This design was run with modified .lib files in place of the original ASAP7 PDK's. Gate delays, capacitances and power were changed (see the excerpt below), so these are not the results of the original ASAP7. The PDK's .lef, .gds and wire RC files are unchanged.

### config.mk
export PLATFORM = asap7
export DESIGN_NAME = bram_stream_reader
export DESIGN_NICKNAME = d
export VERILOG_FILES = /design/src/rtl/bram_stream_reader_pkg.sv /design/src/rtl/bram_stream_fifo.sv /design/src/rtl/bram_stream_reader.sv
export SDC_FILE = /design/constraint.sdc
export NUM_CORES = 1
export LEC_CHECK = 0
export BC_NLDM_LIB_FILES = /design/modified/asap7sc7p5t_AO_RVT_FF_nldm_211120.lib /design/modified/asap7sc7p5t_INVBUF_RVT_FF_nldm_220122.lib /design/modified/asap7sc7p5t_OA_RVT_FF_nldm_211120.lib /design/modified/asap7sc7p5t_SIMPLE_RVT_FF_nldm_211120.lib /design/modified/asap7sc7p5t_SEQ_RVT_FF_nldm_220123.lib
export BUFFER_PORTS_ARGS = -buffer_cell BUFx2_ASAP7_75t_R
export CELL_PAD_IN_SITES_DETAIL_PLACEMENT = 1
export CELL_PAD_IN_SITES_GLOBAL_PLACEMENT = 2
export CORE_MARGIN = 1
export CORE_UTILIZATION = 35
export CORNER = BC
export CTS_BUF_LIST = BUFx8_ASAP7_75t_R
export CTS_CLUSTER_DIAMETER = 10
export CTS_CLUSTER_SIZE = 10
export DETAILED_ROUTE_END_ITERATION = 8
export GPL_ROUTABILITY_DRIVEN = 0
export GPL_TIMING_DRIVEN = 0
export PLACE_DENSITY = 0.83
export REMOVE_ABC_BUFFERS = 1
export SLEW_MARGIN = 15
export SYNTH_ARGS = -nofsm -noshare
export SYNTH_HDL_FRONTEND = slang
export SYNTH_SLANG_ARGS = --single-unit
### constraint.sdc
# times in ps, capacitances in fF
create_clock -name clock -period 250 [get_ports clock]
set_input_delay 12.5 -clock clock [delete_from_list [all_inputs] [get_ports clock]]
set_output_delay 12.5 -clock clock [all_outputs]
set_load 5 [all_outputs]
### src/rtl/bram_stream_reader_pkg.sv
// Shared types and defaults for the block-RAM stream reader.
// The FIFO entry pairs one RAM word with its end-of-burst tag.
package bram_stream_reader_pkg;

  localparam int DATA_W    = 512;
  localparam int ADDR_W    = 15;
  localparam int RAM_DEPTH = 20480;
  localparam int FIFO_D    = 2;

  typedef enum logic [1:0] {
    ST_IDLE  = 2'd0,
    ST_READ  = 2'd1,
    ST_DRAIN = 2'd2
  } state_t;

  typedef struct packed {
    logic [DATA_W-1:0] data;
    logic              last;
  } fifo_entry_t;

endpackage

### src/rtl/bram_stream_fifo.sv
// Small synchronous FIFO holding read words until the sink takes them.
// DEPTH must be a power of 2 so the pointers wrap naturally.
module bram_stream_fifo #(
  parameter int WIDTH = 513,
  parameter int DEPTH = 2,
  localparam int PW = $clog2(DEPTH),
  localparam int CW = $clog2(DEPTH + 1)
) (
  input  logic             i_clk,
  input  logic             i_rst_n,
  input  logic             i_push,
  input  logic [WIDTH-1:0] i_push_data,
  input  logic             i_pop,
  output logic [WIDTH-1:0] o_head_data,
  output logic             o_empty,
  output logic             o_full,
  output logic [CW-1:0]    o_count
);

  logic [WIDTH-1:0] r_mem [DEPTH];
  logic [PW-1:0]    r_wr_ptr;
  logic [PW-1:0]    r_rd_ptr;
  logic [CW-1:0]    r_count;

  // Storage carries no reset; validity is tracked by the count alone.
  always_ff @(posedge i_clk) begin
    if (i_push) begin
      r_mem[r_wr_ptr] <= i_push_data;
    end
  end

  // Pointer and occupancy bookkeeping.
  always_ff @(posedge i_clk or negedge i_rst_n) begin
    if (!i_rst_n) begin
      r_wr_ptr <= {PW{1'b0}};
      r_rd_ptr <= {PW{1'b0}};
      r_count  <= {CW{1'b0}};
    end else begin
      if (i_push) begin
        r_wr_ptr <= r_wr_ptr + PW'(1);
      end
      if (i_pop) begin
        r_rd_ptr <= r_rd_ptr + PW'(1);
      end
      case ({i_push, i_pop})
        2'b10:   r_count <= r_count + CW'(1);
        2'b01:   r_count <= r_count - CW'(1);
        default: r_count <= r_count;
      endcase
    end
  end

  assign o_head_data = r_mem[r_rd_ptr];
  assign o_empty     = (r_count == {CW{1'b0}});
  assign o_full      = (r_count == CW'(DEPTH));
  assign o_count     = r_count;

endmodule

### src/rtl/bram_stream_reader.sv
// Burst reader for one block-RAM port: issues reads under FIFO credit and
// streams the returned words on a valid/ready interface with a last marker.
module bram_stream_reader
  import bram_stream_reader_pkg::*;
#(
  parameter int DATA_WIDTH = DATA_W,
  parameter int ADDR_WIDTH = ADDR_W,
  parameter int DEPTH      = RAM_DEPTH,
  parameter int FIFO_DEPTH = FIFO_D
) (
  input  logic                  clock,
  input  logic                  reset_n,
  input  logic                  req_valid,
  output logic                  req_ready,
  input  logic [ADDR_WIDTH-1:0] req_addr,
  input  logic [ADDR_WIDTH-1:0] req_size,
  output logic                  mem_en,
  output logic [ADDR_WIDTH-1:0] mem_addr,
  input  logic [DATA_WIDTH-1:0] mem_dout,
  output logic                  out_valid,
  input  logic                  out_ready,
  output logic [DATA_WIDTH-1:0] out_data,
  output logic                  out_last,
  output logic                  busy
);

  localparam int CW  = $clog2(FIFO_DEPTH + 1);
  localparam int CRW = CW + 1;

  state_t                r_state;
  state_t                w_next_state;
  logic [ADDR_WIDTH-1:0] r_addr;
  logic [ADDR_WIDTH-1:0] r_remaining;
  logic                  r_inflight;
  logic                  r_last_tag;

  logic                  w_issue;
  logic                  w_last_issue;
  logic                  w_pop;
  logic                  w_accept;
  logic [ADDR_WIDTH-1:0] w_addr_next;
  logic [CW-1:0]         w_count;
  logic [CRW-1:0]        w_credit;
  logic                  w_empty;
  logic                  w_full;
  fifo_entry_t           w_push_entry;
  fifo_entry_t           w_head;

  assign w_pop        = out_valid & out_ready;
  assign w_accept     = (r_state == ST_IDLE) & req_valid;
  assign w_last_issue = (r_remaining == {ADDR_WIDTH{1'b0}});

  // A slot is free when words held plus words on the way, less the word
  // leaving this cycle, stay below the FIFO size.
  assign w_credit = {1'b0, w_count} + {{CW{1'b0}}, r_inflight} - {{CW{1'b0}}, w_pop};
  assign w_issue  = (r_state == ST_READ) & (w_credit < CRW'(FIFO_DEPTH));

  assign w_addr_next = (r_addr == ADDR_WIDTH'(DEPTH - 1)) ? {ADDR_WIDTH{1'b0}}
                                                          : r_addr + ADDR_WIDTH'(1);

  // State register.
  always_ff @(posedge clock or negedge reset_n) begin
    if (!reset_n) begin
      r_state <= ST_IDLE;
    end else begin
      r_state <= w_next_state;
    end
  end

  // Next-state decode; leaving DRAIN coincides with popping the last word.
  always_comb begin
    w_next_state = r_state;
    case (r_state)
      ST_IDLE: begin
        if (req_valid) begin
          w_next_state = ST_READ;
        end else begin
          w_next_state = ST_IDLE;
        end
      end
      ST_READ: begin
        if (w_issue && w_last_issue) begin
          w_next_state = ST_DRAIN;
        end else begin
          w_next_state = ST_READ;
        end
      end
      ST_DRAIN: begin
        if ((w_pop && w_head.last) || (w_empty && !r_inflight)) begin
          w_next_state = ST_IDLE;
        end else begin
          w_next_state = ST_DRAIN;
        end
      end
      default: begin
        w_next_state = ST_IDLE;
      end
    endcase
  end

  // Burst address/count tracking and the one-cycle read-return pipeline.
  always_ff @(posedge clock or negedge reset_n) begin
    if (!reset_n) begin
      r_addr      <= {ADDR_WIDTH{1'b0}};
      r_remaining <= {ADDR_WIDTH{1'b0}};
      r_inflight  <= 1'b0;
      r_last_tag  <= 1'b0;
    end else begin
      r_inflight <= w_issue;
      r_last_tag <= w_issue & w_last_issue;
      if (w_accept) begin
        r_addr      <= req_addr;
        r_remaining <= req_size;
      end else if (w_issue) begin
        r_addr      <= w_addr_next;
        r_remaining <= r_remaining - ADDR_WIDTH'(1);
      end
    end
  end

  assign w_push_entry.data = mem_dout;
  assign w_push_entry.last = r_last_tag;

  bram_stream_fifo #(
    .WIDTH ($bits(fifo_entry_t)),
    .DEPTH (FIFO_DEPTH)
  ) u_fifo (
    .i_clk       (clock),
    .i_rst_n     (reset_n),
    .i_push      (r_inflight),
    .i_push_data (w_push_entry),
    .i_pop       (w_pop),
    .o_head_data (w_head),
    .o_empty     (w_empty),
    .o_full      (w_full),
    .o_count     (w_count)
  );

  // Returning data must always find room; credit issue makes this hold.
  always_ff @(posedge clock) begin
    if (reset_n && r_inflight && !w_pop) begin
      assert (!w_full);
    end
  end

  assign req_ready = (r_state == ST_IDLE);
  assign busy      = (r_state != ST_IDLE);
  assign mem_en    = w_issue;
  assign mem_addr  = r_addr;
  assign out_valid = ~w_empty;
  assign out_data  = w_head.data;
  assign out_last  = w_head.last & ~w_empty;

endmodule

### asap7_excerpts/config.mk
# Some lines of asap7/config.mk
# The design's config.mk overrides what is set with ?=.
export DONT_USE_CELLS          = *x1p*_ASAP7* *xp*_ASAP7*
export DONT_USE_CELLS          += SDF* ICG*
export MIN_ROUTING_LAYER       ?= M2
export MIN_CLK_ROUTING_LAYER   ?= M4
export MAX_ROUTING_LAYER       ?= M7
### asap7_excerpts/tech.lef
# Some lines of asap7/lef/asap7_tech_1x_201209.lef
LAYER M1
  TYPE ROUTING ;
  DIRECTION VERTICAL ;
  PITCH 0.036 ;
  WIDTH 0.018 ;
END M1
LAYER M2
  TYPE ROUTING ;
  DIRECTION HORIZONTAL ;
  WIDTH 0.018 ;
  PITCH 0.045 0.036 ;
END M2
LAYER M3
  TYPE ROUTING ;
  DIRECTION VERTICAL ;
  PITCH 0.036 ;
  WIDTH 0.018 ;
END M3
LAYER M4
  TYPE ROUTING ;
  DIRECTION HORIZONTAL ;
  PITCH 0.048 ;
  WIDTH 0.024 ;
END M4
LAYER M5
  TYPE ROUTING ;
  DIRECTION VERTICAL ;
  PITCH 0.048 ;
  WIDTH 0.024 ;
END M5
LAYER M6
  TYPE ROUTING ;
  DIRECTION HORIZONTAL ;
  PITCH 0.064 ;
  WIDTH 0.032 ;
END M6
LAYER M7
  TYPE ROUTING ;
  DIRECTION VERTICAL ;
  PITCH 0.064 ;
  WIDTH 0.032 ;
  TYPE ROUTING ;
  DIRECTION VERTICAL ;
END M7
# Some lines of asap7/lef/asap7sc7p5t_28_R_1x_220121a.lef
SITE asap7sc7p5t
  CLASS CORE ;
  SIZE 0.054 BY 0.270 ;
END asap7sc7p5t
### asap7_excerpts/setRC.tcl
# Some lines of asap7/setRC.tcl
# Resistance in kohm and capacitance in fF, per um of wire. Final timing uses extracted values instead.
set_layer_rc -layer M2 -resistance 4.62311E-02 -capacitance 1.84542E-01
set_layer_rc -layer M3 -resistance 3.63251E-02 -capacitance 1.53955E-01
set_layer_rc -layer M4 -resistance 2.03083E-02 -capacitance 1.89434E-01
set_layer_rc -layer M5 -resistance 1.93005E-02 -capacitance 1.71593E-01
set_layer_rc -layer M6 -resistance 1.18619E-02 -capacitance 1.76146E-01
set_layer_rc -layer M7 -resistance 1.25311E-02 -capacitance 1.47030E-01
set_wire_rc -signal -resistance 3.23151E-02 -capacitance 1.73323E-01
set_wire_rc -clock -resistance 5.13971E-02 -capacitance 1.44549E-01
### asap7_excerpts/modified/cells.lib
/* modified .lib (not the original values) */
/* An excerpt, not the whole library; the values are the modified ones that the flow read. Cells:
   for some kinds of gate, the type with the most instances after synthesis of run 1. It also covers
   part of the worst setup path after synthesis of run 1. Some of that path's arcs have their delay
   table, with only the index points near the path's slews and loads. Where several tables fit an
   arc's edges, the slowest sets its delay; tables that set no delay on this path are left out. The
   other tables are samples, cut to their first index points. Units and nominal conditions, the same
   in each file, are given once. Other cells, attributes and tables are omitted. */
/* /design/modified/asap7sc7p5t_AO_RVT_FF_nldm_211120.lib (modified) */
library (asap7sc7p5t_AO_RVT_FF_nldm_211120) {
  delay_model : table_lookup;
  capacitive_load_unit (1,ff);
  leakage_power_unit : "1pW";
  time_unit : "1ps";
  voltage_unit : "1V";
  input_threshold_pct_fall : 50;
  input_threshold_pct_rise : 50;
  nom_voltage : 0.77;
  output_threshold_pct_fall : 50;
  output_threshold_pct_rise : 50;
  slew_lower_threshold_pct_fall : 10;
  slew_lower_threshold_pct_rise : 10;
  slew_upper_threshold_pct_fall : 90;
  slew_upper_threshold_pct_rise : 90;
  lu_table_template (delay_template_7x7_x1) {
    variable_1 : input_net_transition;
    variable_2 : total_output_net_capacitance;
  }
  power_lut_template (power_template_7x7_x1) {
    variable_1 : input_transition_time;
    variable_2 : total_output_net_capacitance;
  }
  cell (AO21x1_ASAP7_75t_R) {
    area : 0.08748;
    leakage_power () {
      value : 38.5471;
    }
    pin (Y) {
      direction : output;
      function : "(A1 * A2) + (B)";
      internal_power () {
        related_pin : "B";
        when : "(!A1 * !A2)";
        rise_power (power_template_7x7_x1) {
          index_1 ("5, 10, 20");
          index_2 ("0.72, 1.44, 2.88");
          values ( \
            "0.1283, 0.134336, 0.13957", \
            "0.122139, 0.127106, 0.132524", \
            "0.118532, 0.123035, 0.128756" \
          );
        }
      }
    }
    pin (A1) {
      direction : input;
      capacitance : 0.911412;
    }
    pin (A2) {
      direction : input;
      capacitance : 0.932234;
    }
    pin (B) {
      direction : input;
      capacitance : 0.932661;
    }
  }
  cell (AO32x1_ASAP7_75t_R) {
    area : 0.11664;
    pin (Y) {
      direction : output;
      function : "(A1 * A2 * A3) + (B1 * B2)";
      timing () {
        related_pin : "A3";
        timing_sense : positive_unate;
        timing_type : combinational;
        when : "(A1 * A2 * B1 * !B2)";
        cell_fall (delay_template_7x7_x1) {
          index_1 ("10, 20, 40");
          index_2 ("1.44, 2.88");
          values ( \
            "21.1331, 24.5565", \
            "23.1337, 26.55", \
            "26.6125, 30.0899" \
          );
        }
      }
    }
    pin (A1) {
      direction : input;
      capacitance : 0.817222;
    }
    pin (A2) {
      direction : input;
      capacitance : 0.690513;
    }
    pin (A3) {
      direction : input;
      capacitance : 0.760649;
    }
    pin (B1) {
      direction : input;
      capacitance : 0.714286;
    }
    pin (B2) {
      direction : input;
      capacitance : 0.651341;
    }
  }
  cell (AOI21x1_ASAP7_75t_R) {
    area : 0.11664;
    pin (Y) {
      direction : output;
      function : "(!A1 * !B) + (!A2 * !B)";
      timing () {
        related_pin : "B";
        timing_sense : negative_unate;
        timing_type : combinational;
        when : "(A1 * !A2)";
        cell_rise (delay_template_7x7_x1) {
          index_1 ("5, 10, 20, 40");
          index_2 ("0.36, 0.72, 1.44");
          values ( \
            "5.46326, 6.28663, 7.86034", \
            "6.68152, 7.50701, 9.09896", \
            "8.39703, 9.49877, 11.4994", \
            "10.7422, 12.1617, 14.7913" \
          );
        }
      }
    }
    pin (A1) {
      direction : input;
      capacitance : 1.82249;
    }
    pin (A2) {
      direction : input;
      capacitance : 1.60196;
    }
    pin (B) {
      direction : input;
      capacitance : 1.82518;
    }
  }
}
/* /design/modified/asap7sc7p5t_INVBUF_RVT_FF_nldm_220122.lib (modified) */
library (asap7sc7p5t_INVBUF_RVT_FF_nldm_211120) {
  lu_table_template (delay_template_7x7_x1) {
    variable_1 : input_net_transition;
    variable_2 : total_output_net_capacitance;
  }
  cell (BUFx2_ASAP7_75t_R) {
    area : 0.0729;
    leakage_power () {
      value : 47.8382;
    }
    pin (Y) {
      direction : output;
      function : "A";
    }
    pin (A) {
      direction : input;
      capacitance : 0.565501;
    }
  }
  cell (BUFx6f_ASAP7_75t_R) {
    area : 0.1458;
    pin (Y) {
      direction : output;
      function : "A";
      timing () {
        related_pin : "A";
        timing_sense : positive_unate;
        timing_type : combinational;
        cell_fall (delay_template_7x7_x1) {
          index_1 ("10, 20, 40");
          index_2 ("5.76, 11.52");
          values ( \
            "17.0819, 20.2293", \
            "20.6166, 23.7063", \
            "25.7526, 28.9856" \
          );
        }
      }
    }
    pin (A) {
      direction : input;
      capacitance : 1.3065;
    }
  }
  cell (INVx1_ASAP7_75t_R) {
    area : 0.04374;
    leakage_power () {
      value : 24.4622;
    }
    pin (Y) {
      direction : output;
      function : "!A";
    }
    pin (A) {
      direction : input;
      capacitance : 0.950365;
    }
  }
  cell (INVx5_ASAP7_75t_R) {
    area : 0.10206;
    pin (Y) {
      direction : output;
      function : "!A";
      timing () {
        related_pin : "A";
        timing_sense : negative_unate;
        timing_type : combinational;
        cell_fall (delay_template_7x7_x1) {
          index_1 ("40, 80");
          index_2 ("5.76, 11.52, 23.04");
          values ( \
            "12.0186, 17.2367, 25.3528", \
            "15.0658, 22.099, 32.8396" \
          );
        }
      }
    }
    pin (A) {
      direction : input;
      capacitance : 4.4875;
    }
  }
}
/* /design/modified/asap7sc7p5t_OA_RVT_FF_nldm_211120.lib (modified) */
library (asap7sc7p5t_OA_RVT_FF_nldm_211120) {
  lu_table_template (delay_template_7x7_x1) {
    variable_1 : input_net_transition;
    variable_2 : total_output_net_capacitance;
  }
  power_lut_template (power_template_7x7_x1) {
    variable_1 : input_transition_time;
    variable_2 : total_output_net_capacitance;
  }
  cell (OA21x2_ASAP7_75t_R) {
    area : 0.10206;
    leakage_power () {
      value : 85.243;
    }
    pin (Y) {
      direction : output;
      function : "(A1 * B) + (A2 * B)";
      timing () {
        related_pin : "A2";
        timing_sense : positive_unate;
        timing_type : combinational;
        cell_fall (delay_template_7x7_x1) {
          index_1 ("5, 10, 20, 40");
          index_2 ("1.44, 2.88");
          values ( \
            "19.0866, 21.8947", \
            "20.6653, 23.4157", \
            "24.0552, 26.819", \
            "29.3555, 32.2344" \
          );
        }
      }
      internal_power () {
        related_pin : "B";
        when : "(!A1 * A2)";
        rise_power (power_template_7x7_x1) {
          index_1 ("5, 10, 20");
          index_2 ("1.44, 2.88");
          values ( \
            "0.165825, 0.173499", \
            "0.161319, 0.168484", \
            "0.157687, 0.162814" \
          );
        }
      }
    }
    pin (A1) {
      direction : input;
      capacitance : 0.810048;
    }
    pin (A2) {
      direction : input;
      capacitance : 0.849522;
    }
    pin (B) {
      direction : input;
      capacitance : 0.833581;
    }
  }
}
/* /design/modified/asap7sc7p5t_SIMPLE_RVT_FF_nldm_211120.lib (modified) */
library (asap7sc7p5t_SIMPLE_RVT_FF_nldm_250407) {
  lu_table_template (delay_template_7x7) {
    variable_1 : input_net_transition;
    variable_2 : total_output_net_capacitance;
  }
  cell (AND2x2_ASAP7_75t_R) {
    area : 0.08748;
    cell_leakage_power : 76.7672;
    leakage_power () {
      value : 76.7672;
    }
    pin (Y) {
      direction : output;
      function : "(A * B)";
      timing () {
        related_pin : "A";
        timing_sense : positive_unate;
        timing_type : combinational;
        cell_rise (delay_template_7x7) {
          index_1 ("5, 10");
          index_2 ("1.44, 2.88");
          values ( \
            "13.0472, 15.2813", \
            "13.9181, 16.15" \
          );
        }
      }
    }
    pin (A) {
      direction : input;
      capacitance : 0.706909;
    }
    pin (B) {
      direction : input;
      capacitance : 0.721264;
    }
  }
  cell (NAND2x1_ASAP7_75t_R) {
    area : 0.08748;
    cell_leakage_power : 36.5114;
    leakage_power () {
      value : 36.5114;
    }
    pin (Y) {
      direction : output;
      function : "(!A) + (!B)";
    }
    pin (A) {
      direction : input;
      capacitance : 1.28399;
    }
    pin (B) {
      direction : input;
      capacitance : 1.28585;
    }
  }
  cell (NAND2x2_ASAP7_75t_R) {
    area : 0.1458;
    pin (Y) {
      direction : output;
      function : "(!A) + (!B)";
      timing () {
        related_pin : "B";
        timing_sense : negative_unate;
        timing_type : combinational;
        cell_rise (delay_template_7x7) {
          index_1 ("10, 20");
          index_2 ("2.88, 5.76, 11.52");
          values ( \
            "15.0629, 21.0772, 32.7567", \
            "19.4472, 26.127, 37.845" \
          );
        }
      }
    }
    pin (A) {
      direction : input;
      capacitance : 2.49792;
    }
    pin (B) {
      direction : input;
      capacitance : 2.64389;
    }
  }
  cell (NOR2x1_ASAP7_75t_R) {
    area : 0.08748;
    cell_leakage_power : 25.2301;
    leakage_power () {
      value : 25.2301;
    }
    pin (Y) {
      direction : output;
      function : "(!A * !B)";
      timing () {
        related_pin : "A";
        timing_sense : negative_unate;
        timing_type : combinational;
        cell_rise (delay_template_7x7) {
          index_1 ("5, 10");
          index_2 ("0.72, 1.44, 2.88");
          values ( \
            "6.6585, 8.51233, 12.1382", \
            "7.85451, 9.76751, 13.4115" \
          );
        }
      }
    }
    pin (A) {
      direction : input;
      capacitance : 1.57969;
    }
    pin (B) {
      direction : input;
      capacitance : 1.60108;
    }
  }
  cell (OR5x1_ASAP7_75t_R) {
    area : 0.11664;
    cell_leakage_power : 53.8466;
    leakage_power () {
      value : 53.8466;
    }
    pin (Y) {
      direction : output;
      function : "(A) + (B) + (C) + (D) + (E)";
      timing () {
        related_pin : "A";
        timing_sense : positive_unate;
        timing_type : combinational;
        cell_rise (delay_template_7x7) {
          index_1 ("5, 10, 20");
          index_2 ("0.72, 1.44, 2.88");
          values ( \
            "9.6032, 11.319, 14.4326", \
            "10.8201, 12.5356, 15.6567", \
            "12.833, 14.567, 17.7005" \
          );
        }
      }
    }
    pin (A) {
      direction : input;
      capacitance : 0.561667;
    }
    pin (B) {
      direction : input;
      capacitance : 0.517253;
    }
    pin (C) {
      direction : input;
      capacitance : 0.515269;
    }
    pin (D) {
      direction : input;
      capacitance : 0.515671;
    }
    pin (E) {
      direction : input;
      capacitance : 0.556033;
    }
  }
  cell (TIEHIx1_ASAP7_75t_R) {
    area : 0.04374;
    cell_leakage_power : 0.510259;
    leakage_power () {
      value : 0.510259;
    }
    pin (H) {
      direction : output;
      function : "1";
    }
  }
  cell (XNOR2x2_ASAP7_75t_R) {
    area : 0.16038;
    cell_leakage_power : 134.298;
    leakage_power () {
      value : 134.298;
    }
    pin (Y) {
      direction : output;
      function : "(A * B) + (!A * !B)";
      timing () {
        related_pin : "A";
        timing_sense : non_unate;
        timing_type : combinational;
        cell_rise (delay_template_7x7) {
          index_1 ("5, 10");
          index_2 ("1.44, 2.88");
          values ( \
            "31.1029, 34.504", \
            "32.8361, 36.2452" \
          );
        }
      }
    }
    pin (A) {
      direction : input;
      capacitance : 1.23375;
    }
    pin (B) {
      direction : input;
      capacitance : 1.15635;
    }
  }
}
/* /design/modified/asap7sc7p5t_SEQ_RVT_FF_nldm_220123.lib (modified) */
library (asap7sc7p5t_SEQ_RVT_FF_nldm_220123) {
  lu_table_template (delay_template_7x7) {
    variable_1 : input_net_transition;
    variable_2 : total_output_net_capacitance;
  }
  power_lut_template (passive_power_template_7x1) {
    variable_1 : input_transition_time;
  }
  cell (DFFASRHQNx1_ASAP7_75t_R) {
    area : 0.37908;
    pin (QN) {
      direction : output;
      function : "IQN";
      timing () {
        related_pin : "CLK";
        timing_sense : non_unate;
        timing_type : rising_edge;
        cell_fall (delay_template_7x7) {
          index_1 ("5, 10, 20");
          index_2 ("0.72, 1.44");
          values ( \
            "44.5573, 49.3377", \
            "46.4266, 51.213", \
            "49.8453, 54.6242" \
          );
        }
      }
    }
    pin (CLK) {
      direction : input;
      capacitance : 0.669192;
    }
    pin (D) {
      direction : input;
      capacitance : 0.829161;
    }
    pin (RESETN) {
      direction : input;
      capacitance : 1.06787;
    }
    pin (SETN) {
      direction : input;
      capacitance : 1.54873;
    }
    ff (IQN,IQNN) {
      clear : "!SETN";
      clocked_on : "CLK";
      next_state : "!D";
      preset : "!RESETN";
    }
  }
  cell (DFFHQNx1_ASAP7_75t_R) {
    area : 0.2916;
    leakage_power () {
      value : 93.4328;
    }
    pin (QN) {
      direction : output;
      function : "IQN";
    }
    pin (CLK) {
      direction : input;
      capacitance : 0.694273;
      internal_power () {
        when : "(!D * !QN)";
        fall_power (passive_power_template_7x1) {
          index_1 ("5, 10");
          values ( \
            "0.554753, 0.550275" \
          );
        }
      }
    }
    pin (D) {
      direction : input;
      capacitance : 0.826395;
    }
    ff (IQN,IQNN) {
      clocked_on : "CLK";
      next_state : "!D";
    }
  }
}
The following results are with the modified .lib, not the original.
=== Use of the excerpt's cells after synthesis of run 1 ===
{| class="wikitable"
|+ Instances and area
! library cell !! count !! area of all instances (um2)
|-
| AO21x1 || 1038 || 90.804
|-
| DFFHQNx1 || 1026 || 299.182
|-
| INVx1 || 551 || 24.101
|-
| NAND2x1 || 528 || 46.189
|-
| AND2x2 || 526 || 46.014
|-
| OA21x2 || 524 || 53.479
|-
| NOR2x1 || 521 || 45.577
|-
| BUFx2 || 338 || 24.640
|-
| DFFASRHQNx1 || 38 || 14.405
|-
| AOI21x1 || 7 || 0.816
|-
| AO32x1 || 6 || 0.700
|-
| XNOR2x2 || 5 || 0.802
|-
| OR5x1 || 5 || 0.583
|-
| BUFx6f || 4 || 0.583
|-
| NAND2x2 || 1 || 0.146
|-
| INVx5 || 1 || 0.102
|-
| TIEHIx1 || 1 || 0.044
|-
| types not in the excerpt (25) || 90 || 10.760
|-
| all cells || 5210 || 658.929
|}

=== Cell delays on the worst setup path before layout of run 1 ===
OpenSTA, ideal clock, no wires.

* Kind: register -> register
* Clock arrival at the launching flip-flop: 0.0 ps

{| class="wikitable"
|+ Arcs
! library cell !! timing arc !! edge in and out !! input slew (ps) !! fanout !! load (fF) !! arc delay (ps) !! output arrival (ps)
|-
| DFFASRHQNx1 || CLK to QN || rise to fall || 0.0 || 1 || 1.30 || 46.6 || 46.6
|-
| BUFx6f || A to Y || fall to fall || 22.2 || 8 || 7.54 || 22.1 || 68.7
|-
| OA21x2 || A2 to Y || fall to fall || 11.7 || 2 || 2.76 || 23.7 || 92.4
|-
| AO21x2 || B to Y || fall to fall || 12.8 || 8 || 7.97 || 24.3 || 116.8
|-
| NAND2x2 || B to Y || fall to rise || 19.6 || 9 || 10.29 || 35.2 || 151.9
|-
| INVx5 || A to Y || rise to fall || 54.2 || 8 || 10.15 || 17.6 || 169.5
|-
| BUFx12f || A to Y || fall to fall || 22.6 || 11 || 15.01 || 22.9 || 192.4
|-
| AO32x1 || A3 to Y || fall to fall || 13.1 || 1 || 1.82 || 22.7 || 215.1
|-
| AOI21x1 || B to Y || fall to rise || 11.7 || 1 || 0.83 || 8.1 || 223.2
|}

* Arrival: 223.2 ps
* Required time: 231.5 ps
* Path slack: 8.3 ps

The following results are with the modified .lib, not the original.
==> impl_metrics.csv, run 1 <==
group,metric,value,unit
global_route,grt_max_degree,88,
sta,finalMaxSlewViolations,0,
finish,antenna_cells,0,
finish,post-route-util,57.4,%
clocking,cts_root_buf,"BUFx8",
detailed_routing,antenna_left,0,
sta,slew_headroom,3.10,%
logic_synthesis,ys_warn_count,1,
finish,fillCellCount,14000,
worst_setup_path,start_kind,"flip-flop",
logic_synthesis,synth_area_leaders,"DFFHQNx1 45%, AO21x1 14%, OA21x2 8.1%",
die,start_util,35.2,%
die,die_w,45.4,um
clocking,clock_sinks,1064,
status,violations,"negative hold slack, negative setup slack",
worst_setup_path,crit_type,"reg2out",
hold_path,hold_path_end,"u_fifo.r_mem[0][234]",
power_and_ir_drop,pwr_density_cell,50000,mW/mm2
sta,worstMarginPinSlew,310,ps
sta,finalSetupViolCount,1165,
finish,nNetsFinal,10100,
worst_setup_path,ff2ff_path_depth,10,
logic_synthesis,syn_area,659,um2
worst_setup_path,r2r-end,"u_fifo.r_mem[0][499]",
worst_setup_path,cp.required,238,ps
clocking,cts.path.max_buffers,3,
logic_synthesis,async_reset_ff_share,3.57,%
die,core,0.00187,mm2
clocking,h-tree-depth,3,
logic_synthesis,ys_seq_elements,1064,
sta,max_freq,2.41,GHz
power_and_ir_drop,ir_worst_vdd,0.0222,V
die,dieArea,0.00206,mm2
worst_setup_path,cp.arrival,402,ps
global_route,grt_pass1_vias,54100,
status,status,"complete, but fails checks",
logic_synthesis,synth_cell_types,42,
global_route,grt_pass1_wl,30700,um
sta,fin_crit_sh,166,%
logic_synthesis,yosysTopAreaCell,"DFFHQNx1",
clocking,tritoncts,"built",
worst_setup_path,endpoint_kind,"output port",
global_route,grt_overflow,0,
clocking,clkSlewWorstSetupHoldPaths,17,ps
run,max-cap-violations,0,
logic_synthesis,syn_inst,5210,
detailed_routing,firstDrtPassIters,5,
hold_path,holdCritPathClass,"in2reg",
logic_synthesis,synth_top_area_share,45.4,%
detailed_routing,viasPerCell,6.88,
worst_setup_path,path_max_fanout,7,
sta,holdWs,-40.1,ps
sta,rsz0062_at_grt,"true",
placement,dp_hpwl,13200,um
finish,final_common_cell,"BUFx2",
finish,final_cell_mix,"3906 x BUFx2, 1038 x AO21x1, 1026 x DFFHQNx1, 550 x INVx1, 524 x OA21x2",
die,rows,160,
logic_synthesis,ys_seq_area_share,47.6,%
hold_path,holdPathStages,4,
worst_setup_path,reg2reg_slack,-157,ps
sta,fin_crit,415,ps
detailed_routing,drt_wl_total,29700,um
logic_synthesis,syn_avg_cell_area,0.126,um2
sta,hold_violations,119,
sta,finClkSkew,7.62,ps
die,die_h,45.4,um
finish,drive_gt1_share,62.4,%
die,ios,1078,
logic_synthesis,synth_flop_cell,"DFFHQNx1",
worst_setup_path,worstReg2RegStart,"r_inflight",
clocking,clock_latency,97,ps
global_route,grt_usage,11.8,%
power_and_ir_drop,p_leak,0.401,uW
detailed_routing,drcViolationCount,0,
hold_path,min_from,"mem_dout[233]",
detailed_routing,via_count,68900,
detailed_routing,wl_per_cell,2.97,um
placement,numPortBuffers,1077,
clocking,numCtsBuffers,117,
finish,syn_to_final_growth,63.1,%
detailed_routing,drtIter0Drc,1070,
sta,final.setup.worst_slack,-165,ps
-- worst max-delay path: stages, from the launching register on --
cell and delay (ps):
DFFASRHQNx1 60, BUFx3 25, BUFx12f 16, BUFx12f 14
BUFx12f 14, BUFx12f 15, BUFx12f 15, BUFx12f 14
BUFx12f 14, BUFx12f 15, BUFx12f 16, BUFx12f 20
NAND2x2 13, OA21x2 23, BUFx6f 16
-- where the power goes --
group,internal (uW),switching (uW)
registers,9590,3020
clock network,2560,2880
logic,16600,19100
-- kinds of logic after synthesis --
| kind of cell | count (synthesis) | share of synthesized area [%] |
|---|---|---|
| buf+inv | 909 | 7.77 |
| other cells | 1 | 0.00664 |
| flops | 1064 | 47.6 |
| xor+xnor | 7 | 0.173 |
| simple gates | 1624 | 21.7 |
| compound gates | 1605 | 22.8 |
-- final cells by class --
cell class / instances / area (um2) / share of cell area, %
Timing Repair Buffer: 4571 / 394 / 36.7
Sequential cell: 1064 / 314 / 29.2
Multi-Input combinational cell: 3241 / 306 / 28.5
Inverter: 552 / 24.2 / 2.26
Clock buffer: 127 / 22.2 / 2.07
Tap cell: 401 / 11.7 / 1.09
Tie cell: 38 / 1.66 / 0.155
Clock inverter: 10 / 0.860 / 0.0800
-- cells in the mapped netlist, types with 4 or more instances --
cell / number
BUFx3: 5
OR4x1: 4
AOI21x1: 7
NAND2x1: 528
AND2x2: 526
AND3x1: 13
DFFASRHQNx1: 38
AO32x1: 6
OR2x2: 4
OA211x2: 7
OR3x1: 5
NOR2x1: 521
AO221x1: 9
OA21x2: 524
XNOR2x2: 5
INVx1: 551
BUFx6f: 4
BUFx4f: 9
AND4x1: 4
AOI211x1: 4
OR5x1: 5
DFFHQNx1: 1026
AO21x1: 1038
BUFx2: 338
AND4x2: 5
-- registers in the layout (all words and copies together) (netlist names) --
register	flops
mem_addr	15
r_state	2
u_fifo.r_mem	1026
u_fifo.o_count	2
r_remaining	15
u_fifo.r_rd_ptr	1
r_last_tag	1
u_fifo.r_wr_ptr	1
r_inflight	1
-- layer usage --
metal / up-vias / track usage (%) / wire (um)
M7: - / 0 / 15
M6: 8 / 0 / 4
M5: 12 / 3.82 / 1750
M4: 1132 / 6.01 / 3490
M3: 4811 / 23.5 / 15300
M2: 37700 / 24.4 / 9080
M1: 25200 / - / -
-- timing repair --
item                                    CTS  global route
endpoints found under the hold margin  1096           963
gates resized for setup                 775           243
gates cloned                             38            41
hold buffers                           1366          1668
pin swaps                               128            40
setup endpoints to repair              1479          1382
setup buffers                           129           117
-- worst max path at each step --
stage / from / to / slack, ps / cells past startpoint
global placement: u_fifo.r_rd_ptr / out_data[162] / -4875 / 3
detailed placement: r_inflight / u_fifo.r_mem[0][430] / -252 / 9
finish: u_fifo.r_rd_ptr / out_data[453] / -165 / 14
floorplan: u_fifo.r_rd_ptr / u_fifo.r_rd_ptr / -4211 / 1
global route: u_fifo.r_rd_ptr / out_data[67] / -181 / 13
CTS: u_fifo.r_rd_ptr / out_data[328] / -169 / 14
-- metrics by stage --
stage / power, uW / instances / cell area, um2 / worst slack, ps / setup TNS (ps)
after floorplan: 16800 / 4890 / 634 / -4211 / -3222560
after global placement: 15100 / 6368 / 724 / -4875 / -4105610
after detailed placement: 39500 / 6509 / 755 / -252 / -138689
after CTS: 49400 / 8179 / 927 / -169 / -104782
after global routing: 54800 / 10000 / 1070 / -181 / -106979
final: 53700 / 10000 / 1070 / -165 / -94106
Note: power is estimated with default switching activity, not from simulation.
==> run 2: changes to the inputs <==
- CTS_BUF_LIST: BUFx8_ASAP7_75t_R -> unset
The following results are with the modified .lib, not the original.
==> run 2 against run 1 <==
Via count is 1.9% higher. Utilization grew 1.7 points. Die area stayed put. The flow still finishes with violations (negative hold slack, negative setup slack). Combinational power about the same. Final cell count rose by 0.21%. Register-to-register slack gained 38 ps. Clock power rose by 91%. Cell area is 3.0% higher. Maximum frequency down 0.29%.
==> impl_metrics.csv, run 2 (synthesis gave the netlist of run 1 again) <==
group,metric,value,unit
status,status,"complete, but fails checks",
finish,layout.cells.non_filler,10000,
sta,fin_crit,416,ps
clocking,numCtsBuffers,117,
clocking,tritoncts,"built",
finish,final_cell_mix,"3925 x BUFx2, 1038 x AO21x1, 1026 x DFFHQNx1, 550 x INVx1, 524 x OA21x2",
global_route,grt_pass1_vias,54200,
worst_setup_path,reg2reg_slack,-119,ps
sta,holdWs,-34.5,ps
power_and_ir_drop,ir_worst_vdd,0.0325,V
status,violations,"negative hold slack, negative setup slack",
clocking,cts_root_buf,"BUFx16f",
finish,largest_register_ffs,1026,
detailed_routing,dr_wl_m3,16200,um
placement,preCtsSetupSlack,-252,ps
die,die_h,45.4,um
clocking,h-tree-depth,3,
finish,antenna_cells,0,
finish,largest_register,"u_fifo.r_mem",
die,core,0.00187,mm2
detailed_routing,antenna_left,0,
finish,nNetsFinal,10200,
finish,final_common_cell,"BUFx2",
clocking,cts.path.max_buffers,3,
worst_setup_path,endpoint_kind,"output port",
clocking,clock_latency,97,ps
detailed_routing,drcViolationCount,0,
placement,place_inst,6509,
hold_path,holdCritPathClass,"in2reg",
run,max-cap-violations,0,
sta,hold_violations,119,
detailed_routing,wl_m4,3640,um
worst_setup_path,path_max_fanout,7,
detailed_routing,via_count,70200,
detailed_routing,wl_m2,9430,um
global_route,grt_overflow,0,
placement,numPortBuffers,1077,
placement,dp_hpwl,13200,um
die,dieArea,0.00206,mm2
placement,place_area,755,um2
worst_setup_path,cp.arrival,404,ps
sta,fin_crit_sh,166,%
worst_setup_path,crit_type,"reg2out",
global_route,grt_pass1_wl,31200,um
finish,design_area,0.00111,mm2
sta,final.setup.worst_slack,-166,ps
power_and_ir_drop,p_leak,0.423,uW
sta,max_freq,2.40,GHz
clocking,clkSlewWorstSetupHoldPaths,13,ps
die,start_util,35.2,%
die,rows,160,
global_route,grt_usage,12.0,%
die,ios,1078,
power_and_ir_drop,pwr_density_cell,53200,mW/mm2
sta,worstMarginPinSlew,253,ps
detailed_routing,wl_per_cell,3.10,um
detailed_routing,viasPerCell,7.00,
worst_setup_path,cp.required,238,ps
sta,setup_tns,-92951,ps
sta,finalMaxSlewViolations,0,
finish,fillCellCount,13800,
finish,drive_gt1_share,62.2,%
clocking,clock_sinks,1064,
worst_setup_path,start_kind,"flip-flop",
detailed_routing,drt_wl_total,31100,um
sta,finalSetupViolCount,1296,
sta,slew_headroom,21.0,%
detailed_routing,drtIter0Drc,1145,
die,die_w,45.4,um
global_route,grt_max_degree,88,
sta,finClkSkew,11.9,ps
sta,rsz0062_at_grt,"true",
finish,syn_to_final_growth,68.0,%
detailed_routing,firstDrtPassIters,4,
run 2: report_power, final:
part	total (uW)	switching, uW	internal, uW
registers	12600	3040	9610
logic	35900	19300	16600
clock network	10400	3470	6910
run 2: worst paths after layout:
check | from | to | depth (start not counted)
hold / removal | req_addr[9] | mem_addr[9] | 4
max in group asynchronous | reset_n | mem_addr[11] | 5
hold reg to reg | u_fifo.r_mem[0][0] | u_fifo.r_mem[0][0] | 1
setup / recovery | u_fifo.r_rd_ptr | out_data[422] | 14
min in group asynchronous | reset_n | mem_addr[8] | 5
setup reg to reg | r_inflight | u_fifo.r_mem[0][40] | 9
run 2: routing by layer:
layer,track usage (%),vias up,share of wire (%)
M7,0.0536,-,0.15
M6,0,12,0.058
M5,4.05,26,5.7
M4,5.67,1142,12
M3,24.1,5225,52
M2,24.8,38600,30
M1,-,25200,-
run 2: layout make-up:
class                      count  area, um2  area share [%]
timing repair buffer        4592        395            35.7
inverter                     552       24.2            2.19
clock buffer                 127       51.0            4.61
tie                           38       1.66           0.150
sequential                  1064        314            28.3
clock inverter                10       2.84           0.257
tap                          401       11.7            1.06
multi-input combinational   3241        307            27.8
run 2: stage by stage:
stage | util, % | total power [uW] | hold slack (ps)
2_1_floorplan | - | 16800 | -8.12
3_3_place_gp | 38.6 | 15100 | 27.7
3_5_place_dp | 40.3 | 39500 | 27.8
4_1_cts | 50.8 | 53900 | -81.8
5_1_grt | 59.1 | 60000 | -44.7
6_report | 59.1 | 58900 | -34.5
run 2: timing repair:
| item | CTS | global route |
|---|---|---|
| pin swaps | 106 | 79 |
| gates cloned | 34 | 38 |
| setup buffers | 126 | 147 |
| endpoints found under the hold margin | 1096 | 964 |
| gates resized for setup | 662 | 340 |
| endpoints found under the setup margin | 1490 | 1395 |
| hold buffers | 1362 | 1673 |
run 2: worst max-delay path: stages (launching register included):
cell and delay (ps):
DFFASRHQNx1 57, BUFx3 25, BUFx12f 16, BUFx12f 14
BUFx12f 14, BUFx12f 15, BUFx12f 15, BUFx12f 14
BUFx12f 14, BUFx12f 15, BUFx12f 17, BUFx12f 17
NAND2x2 19, OA21x2 21, BUFx6f 16
